### src/rtl/clk_div_pkg.sv
// Shared definitions for the programmable clock-enable divider.
// Holds the handshake FSM state encoding and the default divide width and
// reset divide value used by clk_div_ctrl, clk_en_counter and the interface.
package clk_div_pkg;

    localparam int DIV_W_DEF     = 8;
    localparam int RESET_DIV_DEF = 7;

    typedef enum logic [1:0] {
        IDLE = 2'd0,
        WAIT = 2'd1,
        ACK  = 2'd2
    } state_e;

endpackage : clk_div_pkg

### src/rtl/clk_div_ctrl_if.sv
// Configuration and status bundle for clk_div_ctrl.
// master (requester): drives cfg_req/cfg_div and observes cfg_ack, busy,
//                     cur_div and clk_en.
// slave  (divider)  : the reverse directions.
interface clk_div_ctrl_if
    import clk_div_pkg::*;
#(
    parameter int DIV_W = DIV_W_DEF
);
    logic             cfg_req;
    logic [DIV_W-1:0] cfg_div;
    logic             cfg_ack;
    logic             busy;
    logic [DIV_W-1:0] cur_div;
    logic             clk_en;

    modport master (
        output cfg_req, cfg_div,
        input  cfg_ack, busy, cur_div, clk_en
    );

    modport slave (
        input  cfg_req, cfg_div,
        output cfg_ack, busy, cur_div, clk_en
    );
endinterface : clk_div_ctrl_if

### src/rtl/clk_en_counter.sv
// Period counter for the clock-enable divider.
// Ports:
//   clk, rst  : clock and synchronous active-high reset
//   load      : replace the divide field and restart the period (asserted
//               only on a terminal cycle, so periods are never cut short)
//   load_div  : divide field to load
//   cur_div   : divide field currently in effect
//   terminal  : high in the last cycle of a period (cnt == cur_div)
module clk_en_counter
    import clk_div_pkg::*;
#(
    parameter int DIV_W     = DIV_W_DEF,
    parameter int RESET_DIV = RESET_DIV_DEF
) (
    input  logic             clk,
    input  logic             rst,
    input  logic             load,
    input  logic [DIV_W-1:0] load_div,
    output logic [DIV_W-1:0] cur_div,
    output logic             terminal
);

    logic [DIV_W-1:0] cnt_r;
    logic [DIV_W-1:0] cur_div_r;

    // Period counter and active divide field.
    always_ff @(posedge clk) begin
        if (rst) begin
            cnt_r     <= {DIV_W{1'b0}};
            cur_div_r <= DIV_W'(RESET_DIV);
        end else if (load) begin
            cnt_r     <= {DIV_W{1'b0}};
            cur_div_r <= load_div;
        end else if (cnt_r == cur_div_r) begin
            cnt_r     <= {DIV_W{1'b0}};
        end else begin
            cnt_r     <= cnt_r + {{(DIV_W-1){1'b0}}, 1'b1};
        end
    end

    // Terminal decode uses registers only, so clk_en has no input path.
    always_comb begin
        terminal = (cnt_r == cur_div_r);
        cur_div  = cur_div_r;
    end

endmodule : clk_en_counter

### src/rtl/clk_div_ctrl.sv
// Runtime-programmable clock-enable divider controller.
// Emits a one-cycle clk_en strobe every (cur_div+1) cycles. A new divide
// field is requested with a 4-phase cfg_req/cfg_ack handshake and applied
// only at a period boundary.
// Ports:
//   clk, rst : single clock, synchronous active-high reset
//   cpu_idle : (only with CLK_DIV_CTRL_IDLE_GATE_EN) suppress clk_en for
//              whole periods while the CPU is idle
//   bus      : clk_div_ctrl_if.slave (cfg_req, cfg_div, cfg_ack, busy,
//              cur_div, clk_en)
// Optional feature macro: CLK_DIV_CTRL_IDLE_GATE_EN
module clk_div_ctrl
    import clk_div_pkg::*;
#(
    parameter int DIV_W     = DIV_W_DEF,
    parameter int RESET_DIV = RESET_DIV_DEF
) (
    input  logic           clk,
    input  logic           rst,
`ifdef CLK_DIV_CTRL_IDLE_GATE_EN
    input  logic           cpu_idle,
`endif
    clk_div_ctrl_if.slave  bus
);

    state_e           state_r;
    state_e           state_nxt_s;
    logic [DIV_W-1:0] pend_div_r;
    logic             terminal_s;
    logic             load_s;
    logic             busy_s;
    logic             ack_s;
    logic [DIV_W-1:0] cur_div_s;

    clk_en_counter #(
        .DIV_W     (DIV_W),
        .RESET_DIV (RESET_DIV)
    ) u_counter (
        .clk      (clk),
        .rst      (rst),
        .load     (load_s),
        .load_div (pend_div_r),
        .cur_div  (cur_div_s),
        .terminal (terminal_s)
    );

    // Handshake state register.
    always_ff @(posedge clk) begin
        if (rst) begin
            state_r <= IDLE;
        end else begin
            state_r <= state_nxt_s;
        end
    end

    // Capture the requested divide once; later cfg_div changes are ignored.
    always_ff @(posedge clk) begin
        if (rst) begin
            pend_div_r <= {DIV_W{1'b0}};
        end else if ((state_r == IDLE) && bus.cfg_req) begin
            pend_div_r <= bus.cfg_div;
        end else begin
            pend_div_r <= pend_div_r;
        end
    end

    // Next-state logic. A request dropped during WAIT is still completed.
    always_comb begin
        state_nxt_s = state_r;
        case (state_r)
            IDLE: begin
                if (bus.cfg_req) begin
                    state_nxt_s = WAIT;
                end else begin
                    state_nxt_s = IDLE;
                end
            end
            WAIT: begin
                if (terminal_s) begin
                    state_nxt_s = ACK;
                end else begin
                    state_nxt_s = WAIT;
                end
            end
            ACK: begin
                if (!bus.cfg_req) begin
                    state_nxt_s = IDLE;
                end else begin
                    state_nxt_s = ACK;
                end
            end
            default: begin
                state_nxt_s = IDLE;
            end
        endcase
    end

    // FSM outputs decoded from the state register.
    always_comb begin
        load_s = 1'b0;
        busy_s = 1'b0;
        ack_s  = 1'b0;
        case (state_r)
            IDLE: begin
                busy_s = 1'b0;
            end
            WAIT: begin
                busy_s = 1'b1;
                load_s = terminal_s;
            end
            ACK: begin
                busy_s = 1'b1;
                ack_s  = 1'b1;
            end
            default: begin
                busy_s = 1'b0;
            end
        endcase
    end

`ifdef CLK_DIV_CTRL_IDLE_GATE_EN
    logic gate_r;

    // Gate flag changes only on terminal cycles, so gating is whole-period.
    always_ff @(posedge clk) begin
        if (rst) begin
            gate_r <= 1'b0;
        end else if (terminal_s) begin
            gate_r <= cpu_idle;
        end else begin
            gate_r <= gate_r;
        end
    end

    assign bus.clk_en = terminal_s & ~gate_r;
`else
    assign bus.clk_en = terminal_s;
`endif

    assign bus.cfg_ack = ack_s;
    assign bus.busy    = busy_s;
    assign bus.cur_div = cur_div_s;

endmodule : clk_div_ctrl

### src/flat_wrapper.sv
// flat-port wrapper written by rule: the top's interface ports become plain ports
module clk_div_ctrl_flat import clk_div_pkg::*;
#(
    parameter int DIV_W     = DIV_W_DEF,
    parameter int RESET_DIV = RESET_DIV_DEF
)
  (clk, rst, bus_cfg_req, bus_cfg_div, bus_cfg_ack, bus_busy, bus_cur_div, bus_clk_en);
  clk_div_ctrl_if #(.DIV_W(DIV_W)) bus_i ();
  input  logic clk;
  input  logic rst;
  input wire logic [$bits(bus_i.cfg_req)-1:0] bus_cfg_req;
  input wire logic [$bits(bus_i.cfg_div)-1:0] bus_cfg_div;
  output wire logic [$bits(bus_i.cfg_ack)-1:0] bus_cfg_ack;
  output wire logic [$bits(bus_i.busy)-1:0] bus_busy;
  output wire logic [$bits(bus_i.cur_div)-1:0] bus_cur_div;
  output wire logic [$bits(bus_i.clk_en)-1:0] bus_clk_en;
  assign bus_i.cfg_req = bus_cfg_req;
  assign bus_i.cfg_div = bus_cfg_div;
  assign bus_cfg_ack = bus_i.cfg_ack;
  assign bus_busy = bus_i.busy;
  assign bus_cur_div = bus_i.cur_div;
  assign bus_clk_en = bus_i.clk_en;
  clk_div_ctrl #(.DIV_W(DIV_W), .RESET_DIV(RESET_DIV)) u_core (.clk(clk), .rst(rst), .bus(bus_i));
endmodule
### config.mk
export PLATFORM = asap7
export DESIGN_NAME = clk_div_ctrl_flat
export DESIGN_NICKNAME = d
export VERILOG_FILES = /design/src/rtl/clk_div_pkg.sv /design/src/rtl/clk_div_ctrl_if.sv /design/src/rtl/clk_en_counter.sv /design/src/rtl/clk_div_ctrl.sv /design/src/flat_wrapper.sv
export SDC_FILE = /design/constraint.sdc
export NUM_CORES = 1
export LEC_CHECK = 0
export ABC_CLOCK_PERIOD_IN_PS = 420
export BUFFER_PORTS_ARGS = -buffer_cell BUFx2_ASAP7_75t_R
export CELL_PAD_IN_SITES_DETAIL_PLACEMENT = 0
export CELL_PAD_IN_SITES_GLOBAL_PLACEMENT = 1
export CORE_MARGIN = 2
export CORE_UTILIZATION = 44
export CORNER = TC
export CTS_CLUSTER_SIZE = 28
export DETAILED_ROUTE_END_ITERATION = 8
export PLACE_DENSITY = 0.77
export RECOVER_POWER = 100
export SETUP_SLACK_MARGIN = 2.0
export SLEW_MARGIN = 20
export SYNTH_ARGS = -nofsm -noshare
export SYNTH_HDL_FRONTEND = slang
export SYNTH_HIERARCHICAL = 1
export SYNTH_MINIMUM_KEEP_SIZE = 0
export SYNTH_SLANG_ARGS = --single-unit
### constraint.sdc
# times in ps, capacitances in fF
create_clock -name clk -period 420 [get_ports clk]
set_clock_uncertainty 5 [all_clocks]
set_input_delay 42 -clock clk [delete_from_list [all_inputs] [get_ports clk]]
set_output_delay 42 -clock clk [all_outputs]
set_load 2 [all_outputs]
==> results.json, run 1 <==
{
  "layout_setup_ws_ps": 48.4,
  "reg2reg_depth": 7,
  "ff2ff_setup_slack_ps": 48,
  "maxSlewViolCount": 0,
  "fp.dieH_um": 10.4,
  "layout_common_cells": "26 x DFFHQNx1, 24 x BUFx2, 21 x INVx1, 21 x OA211x2, 16 x NAND2x1",
  "initial_utilization": 0.457,
  "dieArea_sq_um": 108,
  "slew_headroom": 0.557,
  "crit_path_max_incr_delay_ps": 80,
  "ctsHoldBuffers": 0,
  "grt_pass1_vias": 1108,
  "detailed_place_hpwl_um": 239,
  "cts_root_buffer": "BUFx2",
  "ys_ff_latch": 26,
  "timing.rr.end": "u_core/u_counter/cur_div[6]",
  "final_cell_area_sq_um": 20.6,
  "setup_viol": 0,
  "clock_path_buffers": 2,
  "rows": 23,
  "ant_nets": 0,
  "finalWirelength_um": 305,
  "dpl_worst_slack_ps": 54.4,
  "dpl_cell_area_sq_um": 20.4,
  "fp.coreArea_sq_um": 39.2,
  "p_leak_nw": 18.5,
  "cts.reportedPaths.clkPinSlew_ps": 44,
  "io_buffer_count": 21,
  "overflow": 0,
  "place_congestion": 0.504,
  "grt_use_total": 0.0353,
  "h-tree-depth": 1,
  "max_freq_ghz": 2.69,
  "syn2layout_area_growth_pct": 14.8,
  "critPathMaxFanout": 16,
  "cts_setup_buffers": 0,
  "grt_pass1_wl_um": 509,
  "ios": 22,
  "arrival_ps": 405,
  "synth_nets": 141,
  "cp_top_family": "simple AND/OR/NAND/NOR gates",
  "final_common_cell": "DFFHQNx1",
  "cts_buffers": 3,
  "ctsResizeCount": 0,
  "die_w_um": 10.4,
  "ir_worst_vdd_v": 0.00167,
  "placedCellCount": 194,
  "ys_seq_area_frac": 0.423,
  "crit_slowest_cell": "DFFHQNx1",
  "drtPass1Iterations": 2,
  "yosys.cell_types.count": 19,
  "diodes": 0,
  "dr_total_vias": 1172,
  "p_per_area_mw_per_mm2": 6260,
  "drive_gt1_frac": 0.454,
  "nets": 164,
  "grt_max_degree": 17,
  "hold_violations": 0,
  "drcViolationCount": 0,
  "fin_crit_sh": 0.885,
  "wire_per_inst_um": 1.54,
  "yosysWarningCount": 34,
  "tritoncts": "built",
  "cap_viol_max_count": 0,
  "finalCriticalPeriod_ps": 372,
  "drt_iter0_markers": 32,
  "worstSetupStartpointType": "flip-flop",
  "clkLatencyLatePin_ps": 51,
  "hold_class": "input port to flip-flop",
  "timing.rr.start": "u_core/u_counter/cnt_r[1]",
  "status": "completed",
  "finalNonFillerCells": 198,
  "whs_endpoint": "u_core/u_counter/cur_div[2]",
  "timing.hold.ws_ps": 6.67,
  "crit_type": "flip-flop to flip-flop",
  "crit_buf_inv": 1,
  "required_ps": 453,
  "fin_tns_setup_ps": 0,
  "min_from": "rst",
  "avgSynthCellArea_sq_um": 0.138,
  "worstMarginPinSlew_ps": 142,
  "syn_inst": 130,
  "cp_cell_sequence": "XOR2x2 > OR4x1 > NOR2x1 > AND3x1 > INVx1 > NAND2x1 > OA211x2",
  "vias_per_cell": 5.92,
  "synth_area_sq_um": 17.9,
  "clock-sinks": 26,
  "rsz0062_at_grt": "no",
  "endpoint_kind": "flip-flop",
  "whs_path_depth": 2
}
-- synth_stat cells --
master	number	area [sq um]
BUFx2	1	0.0729
AND3x1	2	0.175
INVx1	21	0.919
OAI21x1	3	0.350
OA21x2	4	0.408
OR5x1	1	0.117
AO21x1	3	0.262
OR3x1	2	0.175
NAND3x2	1	0.292
NOR2x1	3	0.262
NAND2x1	16	1.40
OA211x2	21	2.45
XOR2x1	1	0.175
DFFHQNx1	26	7.58
OR4x1	4	0.408
AND2x2	3	0.262
BUFx6f	3	0.437
XOR2x2	12	1.92
OR2x2	3	0.262
-- worst max path at each step --
| stage | from | endpoint | slack [ps] | cells after the start |
|---|---|---|---|---|
| 5_1_grt | u_core/u_counter/cnt_r[1] | u_core/u_counter/cur_div[5] | 36 | 7 |
| 3_5_place_dp | u_core/u_counter/cnt_r[1] | u_core/u_counter/cur_div[5] | 54 | 7 |
| 6_report | u_core/u_counter/cnt_r[1] | u_core/u_counter/cur_div[6] | 48 | 7 |
| 2_1_floorplan | u_core/u_counter/cnt_r[1] | u_core/u_counter/cur_div[3] | 64 | 8 |
| 4_1_cts | u_core/u_counter/cnt_r[1] | u_core/u_counter/cur_div[5] | 49 | 7 |
| 3_3_place_gp | u_core/u_counter/cnt_r[4] | u_core/u_counter/cur_div[7] | 62 | 7 |
-- sequential cells by signal (all words and copies together), names as in the netlist --
| register | count |
|---|---|
| u_core/state_r | 2 |
| u_core/pend_div_r | 8 |
| u_core/u_counter/cnt_r | 8 |
| u_core/u_counter/cur_div | 8 |
-- stage by stage --
stage	util	power (mW)
floorplan	-	0.0964
global placement	0.520	0.0984
detailed placement	0.520	0.0988
CTS	0.528	0.130
global route	0.525	0.132
finish	0.525	0.129
-- area by class of cell --
class                           instances  area [sq um]
Tap cell                               46          1.34
Inverter                               21         0.919
Fill cell                             221          18.6
Clock buffer                            4         0.335
Timing Repair Buffer                   22          1.62
Multi-Input combinational cell         79          8.79
Sequential cell                        26          7.58
-- power breakdown --
part | internal (mW) | switching (mW) | leakage (nW)
logic | 0.00883 | 0.00663 | 12.4
clock network | 0.0118 | 0.0219 | 0.341
registers | 0.0763 | 0.00350 | 5.76
total | 0.0969 | 0.0320 | 18.5
-- routing by layer --
layer  track usage  part of all wire  up-vias  wire, um
M5          0.0167             0.043        0        13
M4          0.0185             0.089       12        27
M1               -                 -      475         -
M6               0                 0        0         0
M3          0.0631              0.45       52       137
M7               0                 0        -         0
M2          0.0751              0.41      633       126
-- logic make-up (layout without fill, tap and decap cells) --
family	after synthesis	count (layout)	share of synthesized area
xor+xnor	13	13	0.117
simple gates	35	35	0.187
compound gates	31	31	0.193
buf+inv	25	47	0.0797
flops	26	26	0.423
Power figures use the tool's default switching activity.
==> run 2: changes to the inputs <==
Settings changed: ABC_CLOCK_PERIOD_IN_PS 420 to 359, REMOVE_ABC_BUFFERS set to 1.
Clock period 420 ps to 359 ps, I/O delays scaled along.
==> run 2 against run 1 <==
Worst hold slack worse by 1.9 ps. First-iteration DRC count is 19% lower. Critical endpoint is now u_core/u_counter/cur_div[4]. Sequential power is 16% higher. Highest routed layer unchanged. Non-clock buffer count is 3 higher. Register-to-register slack worse by 9 ps. Final cell count is 1.5% higher.
==> results.json, run 2 (synthesized netlist as in run 1, its figures left out) <==
{
  "status": "completed",
  "cts_buffers": 3,
  "dr_total_vias": 1117,
  "drt_iter0_markers": 26,
  "wire_per_inst_um": 1.44,
  "detailed_place_hpwl_um": 236,
  "grt_use_total": 0.0326,
  "crit_path_max_incr_delay_ps": 78,
  "clock-sinks": 26,
  "grt_pass1_wl_um": 468,
  "dpl_worst_slack_ps": 15.7,
  "layout_common_cells": "26 x DFFHQNx1, 25 x BUFx2, 21 x OA211x2",
  "final_common_cell": "DFFHQNx1",
  "nets": 167,
  "fp.dieH_um": 10.4,
  "min_from": "bus_cfg_div[0]",
  "dieArea_sq_um": 108,
  "cts.reportedPaths.clkPinSlew_ps": 43,
  "cap_viol_max_count": 0,
  "ff2ff_setup_slack_ps": 39,
  "critPathMaxFanout": 16,
  "hold_class": "input port to flip-flop",
  "place_congestion": 0.506,
  "p_per_area_mw_per_mm2": 7230,
  "crit_path_start": "u_core/u_counter/cnt_r[5]",
  "arrival_ps": 354,
  "worstMarginPinSlew_ps": 138,
  "fp.coreArea_sq_um": 39.2,
  "cp_cell_sequence": "XOR2x2 > OR4x1 > NOR2x1 > AND3x1 > INVx2 > NAND2x1 > OA211x2",
  "fin_crit_sh": 0.890,
  "hold_violations": 0,
  "fin_tns_setup_ps": 0,
  "diodes": 0,
  "worstSetupStartpointType": "flip-flop",
  "timing.rr.start": "u_core/u_counter/cnt_r[5]",
  "drtPass1Iterations": 2,
  "finalWirelength_um": 290,
  "clock_path_buffers": 2,
  "die_w_um": 10.4,
  "ant_nets": 0,
  "cts_setup_buffers": 0,
  "setup_viol": 0,
  "crit_type": "flip-flop to flip-flop",
  "drive_gt1_frac": 0.471,
  "initial_utilization": 0.457,
  "grt_pass1_vias": 1041,
  "rows": 23,
  "syn2layout_area_growth_pct": 16.3,
  "slew_headroom": 0.569,
  "io_buffer_count": 21,
  "p_leak_nw": 18.9,
  "clkLatencyLatePin_ps": 50,
  "overflow": 0,
  "required_ps": 393,
  "rsz0062_at_grt": "no",
  "layout_setup_ws_ps": 39.4,
  "maxSlewViolCount": 0,
  "vias_per_cell": 5.56,
  "ios": 22,
  "h-tree-depth": 1,
  "drcViolationCount": 0,
  "crit_slowest_cell": "DFFHQNx1",
  "tritoncts": "built",
  "grt_max_degree": 17,
  "max_freq_ghz": 3.13,
  "cts_root_buffer": "BUFx2",
  "ir_worst_vdd_v": 0.00217,
  "endpoint_kind": "flip-flop",
  "fillers": 215,
  "finalCriticalPeriod_ps": 320
}
-- run 2: path summary, 6_finish.rpt --
check	endpoint	cells past startpoint
max	u_core/u_counter/cur_div[4]	7
min	u_core/pend_div_r[0]	2
min reg2reg	u_core/u_counter/cur_div[2]	2
max reg2reg	u_core/u_counter/cur_div[4]	7
-- run 2: cell type report --
type | count | area (sq um) | area share
Sequential cell | 26 | 7.58 | 0.364
Clock buffer | 4 | 0.335 | 0.0161
Tap cell | 46 | 1.34 | 0.0643
Multi-Input combinational cell | 79 | 8.79 | 0.422
Timing Repair Buffer | 25 | 1.87 | 0.0895
Inverter | 21 | 0.933 | 0.0448
-- run 2: where the power goes --
| group | switching (mW) | leakage [nW] | internal [mW] |
|---|---|---|---|
| registers | 0.00361 | 5.76 | 0.0892 |
| logic | 0.00803 | 12.8 | 0.0108 |
| clock network | 0.0253 | 0.341 | 0.0138 |
-- run 2: timing repair --
action,4_1_cts,5_1_grt
resized for setup,0,1
hold buffers,0,1
endpoints found under the setup margin,0,4
endpoints found under the hold margin,0,3
-- run 2: per-layer routing --
layer	wire, um	track usage	vias to the layer above
M1	-	-	480
M3	145	0.0656	47
M2	115	0.0681	576
M5	4	0.00646	0
M7	0	0	-
M4	25	0.0177	14
M6	0	0	0
-- run 2: stage by stage --
step           hold slack [ps]   util  total power, mW  cells  instance area (sq um)
2_1_floorplan             36.6      -            0.111    126                   17.4
3_3_place_gp              63.4  0.524            0.116    196                   20.6
3_5_place_dp              64.2  0.524            0.116    196                   20.6
4_1_cts                  0.782  0.533            0.152    200                   20.9
5_1_grt                   1.18  0.531            0.155    201                   20.8
6_report                  4.78  0.531            0.151    201                   20.8
-- run 2: critical path, delay by kind of cell (launching register included) --
kind            cells  cell delay, ps
compound gates      1              28
buf+inv             1              34
xor+xnor            1              35
flops               1              78
simple gates        4             127
==> run 3: changes to the inputs <==
Settings changed: ABC_AREA set to 1, CORE_UTILIZATION 44 to 46, PLACE_DENSITY 0.77 to 0.79.
==> run 3 against run 2 <==
Register-to-register slack better by 4 ps. Final cell count grew 14%. Area after synthesis increased by 17%. Global-route usage rose by 0.37 points. Worst setup slack improved by 4.1 ps. Sequential share of layout area down 5.2 points. Wire length rose by 6.9%. Synthesized cell count is 16% higher. Largest cell class unchanged. Largest power group unchanged.
==> results.json, run 3 <==
{
  "status": "completed",
  "sw_frac_of_total": 0.287,
  "final_common_cell": "BUFx2",
  "worstSetupStartpointType": "flip-flop",
  "crit_buf_inv": 1,
  "worstMarginPinSlew_ps": 163,
  "cp_top_family": "simple AND/OR/NAND/NOR gates",
  "p_sw_mw": 0.0466,
  "crit_path_max_incr_delay_ps": 76,
  "hold_class": "input port to flip-flop",
  "h-tree-depth": 1,
  "drtPass1Iterations": 2,
  "overflow": 0,
  "detailed_place_hpwl_um": 259,
  "fin_tns_setup_ps": 0,
  "cts_buffers": 3,
  "clockPowerShare": 0.244,
  "multi_input_comb_area_sq_um": 11.3,
  "pwr-share-comb": 0.185,
  "diodes": 0,
  "dpl_cell_area_sq_um": 23.5,
  "seq_power_share": 0.571,
  "endpoint_kind": "flip-flop",
  "cts_root_buffer": "BUFx2",
  "die_w_um": 10.8,
  "dr_total_vias": 1164,
  "rows": 24,
  "ios": 22,
  "place_congestion": 0.516,
  "yosysWarningCount": 34,
  "path_depth": 9,
  "cp_cell_sequence": "XOR2x2 > NOR2x1 > NAND2x1 > NOR2x1 > NAND3x1 > INVx1 > NOR2x1 > OAI21x1 > NOR2x1",
  "vias_per_cell": 5.08,
  "layout_common_cells": "33 x BUFx2, 26 x DFFHQNx1, 20 x INVx1, 20 x NOR2x1, 17 x NOR2x2",
  "cts.reportedPaths.clkPinSlew_ps": 45,
  "synth_area_leaders": "DFFHQNx1 36%, NOR2x2 12%, XOR2x2 9.1%, NOR2x1 8.3%, OAI21x1 6.6%",
  "ir_worst_vdd_v": 0.00161,
  "drive_gt1_frac": 0.464,
  "drcViolationCount": 0,
  "ff2ff_setup_slack_ps": 43,
  "yosysTopAreaCell": "DFFHQNx1",
  "grt_use_total": 0.0363,
  "hold_violations": 0,
  "setup_viol": 0,
  "ys_async_sr_fraction": 0,
  "synth_ff_type": "DFFHQNx1",
  "wire_per_inst_um": 1.35,
  "crit_type": "flip-flop to flip-flop",
  "syn2layout_area_growth_pct": 15.4,
  "fin_crit_sh": 0.879,
  "avgSynthCellArea_sq_um": 0.140,
  "ctsResizeCount": 0,
  "arrival_ps": 347,
  "synth_area_sq_um": 21.1,
  "finalWirelength_um": 310,
  "finalCriticalPeriod_ps": 316,
  "syn_inst": 151,
  "fp.coreArea_sq_um": 43.4,
  "p_int_mw": 0.116,
  "initial_utilization": 0.486,
  "final_cell_area_sq_um": 24.3,
  "clock_path_buffers": 2,
  "slew_headroom": 0.490,
  "required_ps": 390,
  "drt_iter0_markers": 14,
  "power_mw": 0.163,
  "p_per_area_mw_per_mm2": 6690,
  "critPathMostFrequentCell": "NOR2x1",
  "timing.hold.ws_ps": 3.46,
  "maxSlewViolCount": 0,
  "fp.dieH_um": 10.8,
  "grt_pass1_wl_um": 533,
  "synth_common_cells": "26 x DFFHQNx1, 20 x NOR2x1, 19 x INVx1",
  "grt_max_degree": 15,
  "rsz0062_at_grt": "no",
  "critPathMaxFanout": 8,
  "ys_ff_latch": 26,
  "synth_top_area_frac": 0.360,
  "whs_path_depth": 3,
  "io_buffer_count": 21,
  "yosys.cell_types.count": 21,
  "yosys.cell_count.top_type": "DFFHQNx1",
  "tritoncts": "built",
  "ff_latch_area_sq_um": 7.58,
  "reg2reg_depth": 9,
  "cap_viol_max_count": 0,
  "crit_slowest_cell": "DFFHQNx1",
  "ys_seq_area_frac": 0.360,
  "nets": 193,
  "fillers": 244,
  "dieArea_sq_um": 116,
  "p_leak_nw": 20.7,
  "clock-sinks": 26,
  "ant_nets": 0,
  "grt_pass1_vias": 1159,
  "max_freq_ghz": 3.17,
  "clkLatencyLatePin_ps": 51
}
==> run 3: changes by cell type after synthesis, moves of 3 or more <==
cell / before / now
OA211x2: 21 / 0
NOR2x1: 3 / 20
NOR2x2: 0 / 17
NAND2x1: 16 / 4
OAI21x1: 3 / 12
INVx3: 0 / 8
AOI21x1: 0 / 7
OA21x2: 4 / 10
OR4x1: 4 / 0
AND2x2: 3 / 0
OR2x2: 3 / 0
==> run 3: path summary, 6_finish.rpt <==
kind                                 end                         from
min          u_core/u_counter/cur_div[2]                          rst
max            u_core/u_counter/cnt_r[1]    u_core/u_counter/cnt_r[5]
max reg2reg    u_core/u_counter/cnt_r[1]    u_core/u_counter/cnt_r[5]
min reg2reg  u_core/u_counter/cur_div[1]  u_core/u_counter/cur_div[1]
==> run 3: power groups by stage <==
stage	registers (mW)	logic [mW]	clock network, mW
after floorplan	0.0966	0.0244	0
after global placement	0.0968	0.0288	0
after detailed placement	0.0969	0.0291	0
after CTS	0.0930	0.0306	0.0405
after global routing	0.0931	0.0317	0.0425
final	0.0928	0.0301	0.0397
==> run 3: tightest hold or removal path, cell delays in order <==
cell	delay, ps
BUFx2	24
AOI21x1	12
OAI21x1	8
==> run 3: final cells by class <==
cell class | count | share of cell area
well taps | 48 | 0.0576
repair buffers | 30 | 0.0900
clock buffers | 4 | 0.0138
flip-flops and latches | 26 | 0.312
multi-input cells | 93 | 0.467
inverters | 28 | 0.0600
==> run 3: cells by family after synthesis <==
logic type      Yosys count  share of synthesized area
simple gates             49                      0.280
compound gates           30                      0.158
flops                    26                      0.360
buf+inv                  32                     0.0962
xor+xnor                 14                      0.107
==> run 3: per-layer routing <==
layer / GRT usage / wire length [um] / vias up
M1: - / - / 517
M3: 0.0747 / 158 / 35
M7: 0 / 0 / -
M4: 0.0174 / 21 / 17
M2: 0.0719 / 116 / 595
M6: 0 / 0 / 0
M5: 0.0121 / 14 / 0
==> run 3: metrics by stage <==
step	util	worst slack [ps]	instances
2_1_floorplan	-	16.2	147
3_3_place_gp	0.542	53.5	217
3_5_place_dp	0.542	47.7	217
4_1_cts	0.564	40.3	229
5_1_grt	0.560	25.1	229
6_report	0.560	43.5	229
==> run 3: repair_timing <==
item,4_1_cts,5_1_grt
endpoints found under the setup margin,0,0
endpoints found under the hold margin,8,0
hold buffers,8,0
setup buffers,0,0
